## src/rtl/sisc_pkg.sv

```systemverilog
// Shared SISC definitions: opcodes, addressing modes, instruction field
// positions and the fetch state encoding.
package sisc_pkg;

  localparam logic [3:0] OP_NOOP   = 4'd0;
  localparam logic [3:0] OP_LOD    = 4'd1;
  localparam logic [3:0] OP_STR    = 4'd2;
  localparam logic [3:0] OP_SWP    = 4'd3;
  localparam logic [3:0] OP_BRA    = 4'd4;
  localparam logic [3:0] OP_BRR    = 4'd5;
  localparam logic [3:0] OP_BNE    = 4'd6;
  localparam logic [3:0] OP_BNR    = 4'd7;
  localparam logic [3:0] OP_ALU_OP = 4'd8;
  localparam logic [3:0] OP_HLT    = 4'd15;

  localparam logic [3:0] AM_IMM = 4'd8;

  // imm overlaps rt: both start at bit 15
  localparam int OPCODE_MSB = 31;
  localparam int OPCODE_LSB = 28;
  localparam int MM_MSB     = 27;
  localparam int MM_LSB     = 24;
  localparam int RD_MSB     = 23;
  localparam int RD_LSB     = 20;
  localparam int RS_MSB     = 19;
  localparam int RS_LSB     = 16;
  localparam int RT_MSB     = 15;
  localparam int RT_LSB     = 12;
  localparam int IMM_MSB    = 15;
  localparam int IMM_LSB    = 0;

  typedef enum logic {
    FETCH_IDLE = 1'b0,
    FETCH_WAIT = 1'b1
  } fetch_state_t;

endpackage

```

## src/rtl/sisc_pc_next.sv

```systemverilog
// Next-PC selection: hold, clear, increment, absolute or PC-relative branch.
module sisc_pc_next #(
  parameter int PC_W = 16
) (
  input  logic [PC_W-1:0] pc,
  input  logic [15:0]     imm,
  input  logic            pc_rst,
  input  logic            pc_write,
  input  logic            pc_sel,
  input  logic            br_sel,
  output logic [PC_W-1:0] pc_nxt
);

  always_comb begin
    pc_nxt = pc;
    if (pc_rst) begin
      pc_nxt = '0;
    end else if (pc_write) begin
      if (!pc_sel) begin
        pc_nxt = pc + PC_W'(1);
      end else if (br_sel) begin
        pc_nxt = PC_W'(imm);
      end else begin
        // relative target: imm is a signed displacement, result wraps
        pc_nxt = pc + PC_W'($signed(imm));
      end
    end
  end

endmodule

```

## src/rtl/sisc_fetch_unit.sv

```systemverilog
// SISC datapath fetch side: PC, instruction-memory read handshake with
// timeout, instruction register with field decode, and status register.
//
// state      | meaning
// FETCH_IDLE | no read outstanding; ir_load starts a fetch at the current pc
// FETCH_WAIT | read issued at imem_addr, waiting for imem_rdy or timeout
module sisc_fetch_unit
  import sisc_pkg::*;
#(
  parameter int PC_W         = 16,
  parameter int INSTR_W      = 32,
  parameter int IMEM_TIMEOUT = 15
) (
  input  logic               clk,
  input  logic               rst,
  input  logic               pc_rst,
  input  logic               pc_write,
  input  logic               pc_sel,
  input  logic               br_sel,
  input  logic               ir_load,
  input  logic [3:0]         stat_in,
  input  logic               stat_en,
  output logic               imem_req,
  output logic [PC_W-1:0]    imem_addr,
  input  logic               imem_rdy,
  input  logic [INSTR_W-1:0] imem_rdata,
  output logic [PC_W-1:0]    pc,
  output logic [INSTR_W-1:0] ir,
  output logic [3:0]         opcode,
  output logic [3:0]         mm,
  output logic [3:0]         rd,
  output logic [3:0]         rs,
  output logic [3:0]         rt,
  output logic [15:0]        imm,
  output logic [3:0]         stat,
  output logic               ir_valid,
  output logic               fetch_busy,
  output logic               fetch_err
);

  localparam int TMO_W = $clog2(IMEM_TIMEOUT + 1);
  localparam logic [TMO_W-1:0] TMO_LAST = TMO_W'(IMEM_TIMEOUT - 1);

  fetch_state_t        state_q;
  logic [PC_W-1:0]     pc_q;
  logic [PC_W-1:0]     pc_nxt;
  logic [PC_W-1:0]     addr_q;
  logic [INSTR_W-1:0]  ir_q;
  logic [3:0]          stat_q;
  logic [TMO_W-1:0]    tmo_cnt_q;
  logic                req_q;
  logic                busy_q;
  logic                valid_q;
  logic                err_q;

  sisc_pc_next #(
    .PC_W (PC_W)
  ) u_pc_next (
    .pc       (pc_q),
    .imm      (imm),
    .pc_rst   (pc_rst),
    .pc_write (pc_write),
    .pc_sel   (pc_sel),
    .br_sel   (br_sel),
    .pc_nxt   (pc_nxt)
  );

  always_ff @(posedge clk) begin
    if (rst) begin
      state_q   <= FETCH_IDLE;
      pc_q      <= '0;
      addr_q    <= '0;
      ir_q      <= '0;
      stat_q    <= '0;
      tmo_cnt_q <= '0;
      req_q     <= 1'b0;
      busy_q    <= 1'b0;
      valid_q   <= 1'b0;
      err_q     <= 1'b0;
    end else begin
      pc_q    <= pc_nxt;
      valid_q <= 1'b0;
      if (stat_en) begin
        stat_q <= stat_in;
      end
      case (state_q)
        FETCH_IDLE: begin
          if (ir_load) begin
            // pc_q is the pre-update value, so fetch+increment reads the old PC
            addr_q    <= pc_q;
            req_q     <= 1'b1;
            busy_q    <= 1'b1;
            tmo_cnt_q <= '0;
            state_q   <= FETCH_WAIT;
          end
        end
        FETCH_WAIT: begin
          if (ir_load) begin
            err_q <= 1'b1;
          end
          if (imem_rdy) begin
            ir_q    <= imem_rdata;
            valid_q <= 1'b1;
            req_q   <= 1'b0;
            busy_q  <= 1'b0;
            state_q <= FETCH_IDLE;
          end else if (tmo_cnt_q == TMO_LAST) begin
            err_q   <= 1'b1;
            req_q   <= 1'b0;
            busy_q  <= 1'b0;
            state_q <= FETCH_IDLE;
          end else begin
            tmo_cnt_q <= tmo_cnt_q + TMO_W'(1);
          end
        end
      endcase
    end
  end

  assign pc         = pc_q;
  assign imem_addr  = addr_q;
  assign imem_req   = req_q;
  assign ir         = ir_q;
  assign stat       = stat_q;
  assign ir_valid   = valid_q;
  assign fetch_busy = busy_q;
  assign fetch_err  = err_q;

  assign opcode = ir_q[OPCODE_MSB:OPCODE_LSB];
  assign mm     = ir_q[MM_MSB:MM_LSB];
  assign rd     = ir_q[RD_MSB:RD_LSB];
  assign rs     = ir_q[RS_MSB:RS_LSB];
  assign rt     = ir_q[RT_MSB:RT_LSB];
  assign imm    = ir_q[IMM_MSB:IMM_LSB];

endmodule

```

## config.mk

```make
export PLATFORM = ihp-sg13g2
export DESIGN_NAME = sisc_fetch_unit
export DESIGN_NICKNAME = d
export VERILOG_FILES = /design/src/rtl/sisc_pkg.sv /design/src/rtl/sisc_pc_next.sv /design/src/rtl/sisc_fetch_unit.sv
export SDC_FILE = /design/constraint.sdc
export NUM_CORES = 1
export LEC_CHECK = 0
export BUFFER_PORTS_ARGS = -buffer_cell sg13g2_buf_4
export CAP_MARGIN = 20
export CORE_ASPECT_RATIO = 0.7
export CORE_MARGIN = 20
export CORE_UTILIZATION = 55
export CTS_BUF_LIST = sg13g2_buf_4 sg13g2_buf_8
export CTS_CLUSTER_SIZE = 8
export DETAILED_ROUTE_END_ITERATION = 12
export HOLD_SLACK_MARGIN = 0.08
export PLACE_DENSITY_LB_ADDON = 0.05
export REMOVE_ABC_BUFFERS = 1
export SETUP_SLACK_MARGIN = 0.02
export SLEW_MARGIN = 40
export SYNTH_ARGS = -nofsm -noshare
export SYNTH_HDL_FRONTEND = slang
export SYNTH_HIERARCHICAL = 1
export SYNTH_SLANG_ARGS = --single-unit
```

## constraint.sdc

```tcl
create_clock -name clk -period 2.5 [get_ports clk]
set_input_delay 0.125 -clock clk [delete_from_list [all_inputs] [get_ports clk]]
set_output_delay 0.125 -clock clk [all_outputs]
set_load 0.01 [all_outputs]
```

* Word level (Yosys, flattened, before mapping) *
Index checks and enable logic that the tools add are counted.

operators by class
  add/subtract/negate cells = 3
  multipliers = 0
  divide/modulo/power cells = 0
  magnitude comparators = 0
  equality and inequality tests = 5
  shift-type cells = 0
  mux-type cells = 18
  bitwise logic cells = 1
  reductions and logical operators = 6

operators with widths
  cell                                                                     number
  16-bit two-way mux                                                       2
  16-bit by 1-bit adder with 16-bit output, second input constant          1
  16-bit adder                                                             1
  4-bit two-way mux                                                        3
  1-bit two-way mux                                                        10
  4-bit case mux with 2 select lines                                       1
  2-bit inequality test, second input constant                             3
  2-bit AND reduction                                                      3
  4-bit by 1-bit adder with 4-bit output, second input constant            1
  4-bit equality test, second input constant                               1
  1-bit case mux with 2 select lines                                       2
  2-bit OR reduction                                                       2
  3-bit by 2-bit inequality test with 1-bit output, second input constant  1
  3-bit AND reduction                                                      1
  1-bit inverter                                                           1

word-level totals
  bits in registers = 76
  bits in latches = 0
  memory bits (writable) = 0
  ROM bits = 0
  bits of input ports = 45
  output and inout port bits = 108
  word-level logic and storage cells = 42
  memories kept = 0

* Logic depth before layout (Yosys ltp) *
Gate-level depths: netlist of run 1.

  depth in word-level cells = 4
  gate-level depth with buffers = 12
  gate-level depth less buffers = 10

* Hierarchy *
The synthesis of run 1 kept the hierarchy.

modules (own cells, without submodules)
  module           instances  cells an instance  area an instance (µm²)  sequential area each (µm²)
  sisc_fetch_unit  1          344                5900.4                  3723.1
  sisc_pc_next     1          308                2953.4                  0.0

* Worst setup path after synthesis of run 1 *
OpenSTA, ideal clock, no wires.

  kind = register to register
  start point = register pc_q[0] (netlist: pc[0])
  end point = register pc_q[13] (netlist: pc[13])
  arrival time = 1.648 ns
  required time = 2.376 ns
  slack = 0.727 ns
  stages on the path, launching flop included = 12
  buffers on the path = 1
  clock period less this slack = 1.773 ns
  cell sequence = dfrbpq_1 -> buf_8 -> and2_2 -> a221oi_1 -> a21oi_2 -> a221oi_1 -> o21ai_1 -> and3_1 -> nor3_1 -> mux2_1 -> a21oi_1 -> nor2b_1

on the way
  longest elaborated chain between the ends = 3
  elaborated cells between the ends (all ways) = 4
  classes of those cells = add/sub (2); mux (2)

RTL lines
  element                 RTL line               source
  from (decl)             sisc_fetch_unit.sv:45  logic [PC_W-1:0] pc_q;
  from (signal assigned)  sisc_fetch_unit.sv:81  pc_q <= pc_nxt;
  16-bit adder            sisc_pc_next.sv:25     pc_nxt = pc + PC_W'($signed(imm));
  16-bit two-way mux      sisc_pc_next.sv:21     end else if (br_sel) begin
  16-bit two-way mux *    sisc_pc_next.sv:19     if (!pc_sel) begin

Mark *: on every way between the ends. The rest lies on a longest branch, timed or not.
A chain may end at the register's enable or synchronous reset.

* Worst setup path in the final report of run 1 *
  start point = register pc_q[1] (netlist: pc[1])
  end point = register pc_q[15] (netlist: pc[15])

The elaborated chain is that of the path after synthesis.

==> impl_metrics.json, run 1 <==
{
  "outcome": "finished, violations left",
  "violations": "max-fanout violations",
  "finalHoldViolations": 0,
  "hpwl_mm": 18.3,
  "crit_cells": 10,
  "routed_wl_mm": 23.3,
  "crit_slowest_cell": "a221oi_1",
  "powerDensity_nw_per_um2": 227,
  "reg2reg_depth": 10,
  "tightest_slew_ps": 373,
  "grt_pass1_vias": 5277,
  "syn-cell-area_um2": 8850,
  "cts-resized-gates": 0,
  "clk_latency_ps": 230,
  "syn_inst": 652,
  "setup_viol": 0,
  "grt_overflow_total": 0,
  "synth.yosys.seq_area_share_pct": 42.1,
  "crit_end": "pc[15]",
  "fp-row-count": 27,
  "tapcell.inserted": 0,
  "path_max_fanout": 5,
  "drive_gt1_share_pct": 18.9,
  "min_from": "stat_en",
  "drv_fanout": 1,
  "critPathLaunchType": "register",
  "worstPathRequired_ps": 2610,
  "post-route-period-util_pct": 82.6,
  "fmax_mhz": 484,
  "r2r-start": "pc[1]",
  "postCtsSetupBuffers": 0,
  "setup_tns_ps": 0,
  "crit_family": "compound AO/OA/AOI/OAI gates",
  "irDropWorstVdd_uv": 6920,
  "path_cells": "and2_2 -> a221oi_1 -> a21oi_2 -> a221oi_1 -> o21ai_1 -> nand4_1 -> nand3_1 -> mux2_1 -> nor3_2 -> nor2b_1",
  "place_congestion": 0.547,
  "initial_core_util_pct": 57.4,
  "ioPinCount": 153,
  "first_pass_iters": 5,
  "vias": 5479,
  "hold_ws_ps": 93.9,
  "critPathArrivalTime_ps": 2170,
  "rsz0062_at_grt": "no",
  "cts_sinks": 76,
  "cp_slowest_stage_delay_ps": 350,
  "fin_cells": 933,
  "leakage_nw": 281,
  "post-synth-top-area-cell": "dfrbpq_1",
  "fin_skew_ps": 6.86,
  "grt_max_degree": 17,
  "synth_cell_types": 34,
  "critical_path_class": "reg2reg",
  "dp.cells": 873,
  "end_kind": "register",
  "track_usage_pct": 11.1,
  "nNetsFinal": 976,
  "core_area_um2": 15400,
  "wl_per_cell_um": 25.0,
  "grt_pass1_wl_mm": 35.7,
  "yosysWarnings": 4,
  "chipHeight_um": 146,
  "synth_area_per_cell_um2": 13.6,
  "cts-root-buf": "buf_8",
  "numPortBuffers": 152,
  "drt.antenna.violating_nets": 0,
  "r2r-end": "pc[15]",
  "drv_cap": 0,
  "drt-initial-drc-count": 420,
  "dieWidth_um": 192,
  "crit_top_cell": "a221oi_1",
  "slew_viol_final": 0,
  "vias_per_cell": 5.87,
  "relSlewSlack_pct": 85.1,
  "min_path_type": "in2reg",
  "ys_seq_elements": 76,
  "power.total_w": 0.00285,
  "clk_pin_slew_ps": 30,
  "startpoint": "pc[1]",
  "synthDominantCellAreaShare_pct": 42.1,
  "antenna_found_initial": 0,
  "die-area_um2": 28000,
  "numCtsBuffers": 17,
  "cts.path.max_buffers": 2,
  "synth_area_leaders": "dfrbpq_1, nand2_1, a21oi_1",
  "rrSetupSlack_ps": 440,
  "diodes": 0,
  "crit_buf_inv": 0,
  "cts.htree.levels": 4,
  "post-route-drc-count": 0,
  "period_minus_slack_ps": 2060,
  "cts_tree": "built",
  "syn2layout_area_growth_pct": 42.0
}
==> state kept, by name, indices dropped and copies added (netlist names) <==
register	cells
stat	4
imem_addr	16
pc	16
fetch_busy	1
tmo_cnt_q	4
fetch_err	1
state_q	1
ir_valid	1
ir	32
==> layout by cell type (no fill, tap or decap), types with 16 or more instances in the layout <==
| cell | netlist | layout |
|---|---|---|
| nor2b_1 | 21 | 21 |
| dlygate4sd3_1 | 0 | 39 |
| buf_4 | 1 | 152 |
| inv_1 | 20 | 24 |
| nor3_1 | 18 | 18 |
| buf_1 | 69 | 71 |
| nand3_1 | 19 | 19 |
| nand2_1 | 122 | 122 |
| nor2_1 | 34 | 34 |
| and3_1 | 16 | 16 |
| o21ai_1 | 48 | 48 |
| tiehi | 1 | 76 |
| a21oi_1 | 95 | 95 |
| dfrbpq_1 | 76 | 76 |
| buf_8 | 2 | 17 |
==> layer usage <==
layer,global-route usage (%),routed length (µm),vias to the layer above
Metal4,0.303,1340,2
Metal3,16.3,9670,269
Metal5,0,25,-
Metal2,29.2,12300,2475
Metal1,-,-,2733
==> synth_stat cells, drive strengths merged <==
| cell | number |
|---|---|
| nand2 | 122 |
| nor4 | 3 |
| a221oi | 6 |
| a22oi | 14 |
| and3 | 16 |
| xnor2 | 7 |
| buf | 79 |
| or4 | 2 |
| and2 | 9 |
| nand3 | 19 |
| or2 | 8 |
| nor2b | 22 |
| a21o | 9 |
| dfrbpq | 76 |
| nor3 | 19 |
| xor2 | 5 |
| or3 | 4 |
| inv | 20 |
| mux2 | 4 |
| nor2 | 34 |
| nand2b | 14 |
| nand4 | 6 |
| nand3b | 3 |
| a21oi | 97 |
| tiehi | 1 |
| o21ai | 48 |
| and4 | 5 |
==> cell families (layout without fill, tap and decap cells) <==
group           count (synthesis)  count (layout)  share of synthesized area (%)
compound gates                174             174                           19.0
flops                          76              76                           42.1
other cells                     1              76                         0.0820
buf+inv                        99             305                           8.30
xor+xnor                       12              12                           1.97
mux                             4               4                          0.820
simple gates                  286             286                           27.8
==> per-stage QoR <==
step / utilization, % / setup slack, ps / instance area [µm²]
floorplan: - / 744 / 8770
global placement: 74.6 / 645 / 11500
detailed placement: 74.6 / 509 / 11500
CTS: 81.4 / 500 / 12600
global route: 81.5 / 330 / 12600
finish: 81.5 / 436 / 12600
==> area by class of cell <==
| class | instances | area [µm²] |
|---|---|---|
| tie cells | 76 | 552 |
| multi-input cells | 476 | 4390 |
| inverters | 20 | 109 |
| repair buffers | 264 | 3380 |
| clock buffers | 17 | 401 |
| fillers | 635 | 2860 |
| flip-flops and latches | 76 | 3720 |
| clock inverters | 4 | 21.8 |
==> worst min path at each step <==
stage,to,depth (start not counted)
CTS,stat[2],3
floorplan,tmo_cnt_q[3],1
global route,stat[0],3
global placement,stat[0],2
finish,stat[0],3
detailed placement,ir[11],2
==> what timing repair did <==
item                       4_1_cts  5_1_grt
setup endpoints to repair        0        0
hold buffers                    38        1
hold endpoints to repair        36        1
==> tightest hold or removal path: cells and delay by family <==
kind / cells / cell delay [ps]
buffers and inverters: 1 / 70
AO/OA/AOI/OAI: 1 / 60
AND/OR/NAND/NOR: 1 / 40
==> power by group <==
group | switching [W] | internal, W
combinational | 0.000157 | 0.000157
sequential | 0.0000197 | 0.00168
clock | 0.000335 | 0.000499
total | 0.000512 | 0.00234
No activity file was read; power rests on OpenSTA's default activity.
==> inputs of run 2 (changes only) <==
- clock period: 2.5 -> 1.91 ns (I/O delays scaled with it)
==> run 2 against run 1 <==
  * The flow still finishes with violations (max-fanout violations)
  * Critical path type unchanged
  * Sequential power rose by 31%
  * Core utilization rose by 0.91 points
  * Global-route usage rose by 0.12 points
  * Wire length rose by 3.3%
  * Sequential share of layout area fell by 0.27 points
  * Clock-buffer cell count did not move
  * Largest cell class unchanged
  * Hold slack improved by 6.4 ps
  * Sequential cell count did not move
  * Worst setup slack got worse by 400 ps
  * Power rose by 31%
==> impl_metrics.json, run 2 (same netlist as run 1, synthesis figures left out) <==
{
  "drt.antenna.violating_nets": 0,
  "antenna_found_initial": 0,
  "numPortBuffers": 152,
  "cts.htree.levels": 4,
  "cts_tree": "built",
  "wl_metal3_mm": 10.2,
  "clk_latency_ps": 230,
  "largest_reg_flops": 32,
  "finalHoldViolations": 0,
  "final_common_cell": "buf_4",
  "vias": 5534,
  "grt_pass1_wl_mm": 36.5,
  "power.total_w": 0.00375,
  "end_kind": "register",
  "drt-initial-drc-count": 362,
  "tapcell.inserted": 0,
  "wl_metal2_mm": 12.4,
  "placed_area_um2": 11500,
  "fp-row-count": 27,
  "track_usage_pct": 11.2,
  "nNetsFinal": 987,
  "relSlewSlack_pct": 86.3,
  "hpwl_mm": 18.3,
  "wl_metal4_mm": 1.40,
  "crit_family": "simple AND/OR/NAND/NOR gates",
  "min_path_type": "in2reg",
  "setup_tns_ps": 0,
  "critPathArrivalTime_ps": 1980,
  "vias_per_cell": 5.86,
  "post-route-period-util_pct": 98.3,
  "critical_path_class": "reg2reg",
  "final_core_util_pct": 82.4,
  "leakage_nw": 270,
  "syn2layout_area_growth_pct": 43.6,
  "layout_common_cells": "buf_4, nand2_1, a21oi_1",
  "drv_cap": 0,
  "drive_gt1_share_pct": 19.7,
  "worstPathRequired_ps": 2010,
  "grt_overflow_total": 0,
  "cts-root-buf": "buf_8",
  "wl_per_cell_um": 25.5,
  "cp_slowest_stage_delay_ps": 220,
  "path_cells": "xor2_1 -> nand3_1 -> nor3_2 -> a221oi_1 -> buf_2 -> o21ai_1 -> nand4_1 -> nand3_1 -> mux2_1 -> nor3_2 -> nor2b_1",
  "numCtsBuffers": 17,
  "core_area_um2": 15400,
  "routed_wl_mm": 24.1,
  "tightest_slew_ps": 344,
  "fin_area_um2": 12700,
  "dieWidth_um": 192,
  "grt_pass1_vias": 5474,
  "violations": "max-fanout violations",
  "slew_viol_final": 0,
  "place_congestion": 0.549,
  "post-route-drc-count": 0,
  "fmax_mhz": 533,
  "drv_fanout": 1,
  "clk_pin_slew_ps": 30,
  "fin_skew_ps": 5.95,
  "chipHeight_um": 146,
  "powerDensity_nw_per_um2": 295,
  "cts.path.max_buffers": 2,
  "first_pass_iters": 5,
  "die-area_um2": 28000,
  "period_minus_slack_ps": 1880,
  "irDropWorstVdd_uv": 5090,
  "fillers": 645,
  "outcome": "finished, violations left",
  "setup_viol": 0,
  "crit_slowest_cell": "dfrbpq_2",
  "critPathLaunchType": "register",
  "crit_buf_inv": 1,
  "grt_max_degree": 17,
  "path_max_fanout": 6,
  "initial_core_util_pct": 57.4,
  "ioPinCount": 153,
  "cts_sinks": 76,
  "diodes": 0
}
## run 2: cell count changes in the layout (fill, tap and decap cells not counted)
cell	change
nor3_2	+2
buf_2	+1
nand2b_1	-1
dlygate4sd3_1	+3
nand2b_2	+1
dfrbpq_1	-4
a21o_2	+2
a21o_1	-2
buf_1	+7
nor3_1	-2
dfrbpq_2	+4
## run 2: final timing paths
check	startpoint	to	slack, ps	cells past startpoint
min reg2reg	imem_addr[14]	imem_addr[14]	300	2
max	pc[6]	pc[15]	30	11
min	ir_load	tmo_cnt_q[1]	100	4
max reg2reg	pc[6]	pc[15]	30	11
## run 2: layout make-up
type / count / area [µm²] / area share [%]
tie cells: 76 / 552 / 4.34
clock inverters: 4 / 21.8 / 0.171
inverters: 20 / 109 / 0.856
repair buffers: 275 / 3490 / 27.4
flip-flops and latches: 76 / 3730 / 29.3
clock buffers: 17 / 401 / 3.15
multi-input cells: 476 / 4410 / 34.7
## run 2: where the power goes
part           total [W]  switching [W]  internal, W
Clock            0.00109       0.000441     0.000653
Combinational   0.000420       0.000210     0.000210
Sequential       0.00223      0.0000258      0.00221
Total            0.00375       0.000676      0.00307
## run 2: what timing repair did
| action | 4_1_cts | 5_1_grt |
|---|---|---|
| endpoints found under the setup margin | 1 | 7 |
| gates resized for setup | 0 | 9 |
| hold endpoints to repair | 37 | 0 |
| hold buffers | 42 | 0 |
| pin swaps | 2 | 12 |
| setup buffers | 1 | 5 |
## run 2: routing by layer
layer | vias up | share of wire [%] | global-route usage [%]
Metal5 | - | 0.32 | 0
Metal4 | 11 | 5.8 | 0.383
Metal3 | 308 | 42 | 17.3
Metal2 | 2457 | 51 | 28.4
Metal1 | 2758 | - | -
## run 2: metrics by stage
step / setup slack (ps) / std cells / hold WS [ps]
after floorplan: 154 / 648 / 145
after global placement: 134 / 875 / 264
after detailed placement: 27.2 / 875 / 268
after CTS: 15.8 / 939 / 85.4
after global routing: -44.3 / 944 / 99.8
final: 33.0 / 944 / 100
## run 2: worst register-to-register path, stage delays in order, from the launching register on
cell	delay [ps]
dfrbpq_2	220
xor2_1	140
nand3_1	160
nor3_2	120
a221oi_1	120
buf_2	110
o21ai_1	210
nand4_1	180
nand3_1	130
mux2_1	190
nor3_2	80
nor2b_1	100
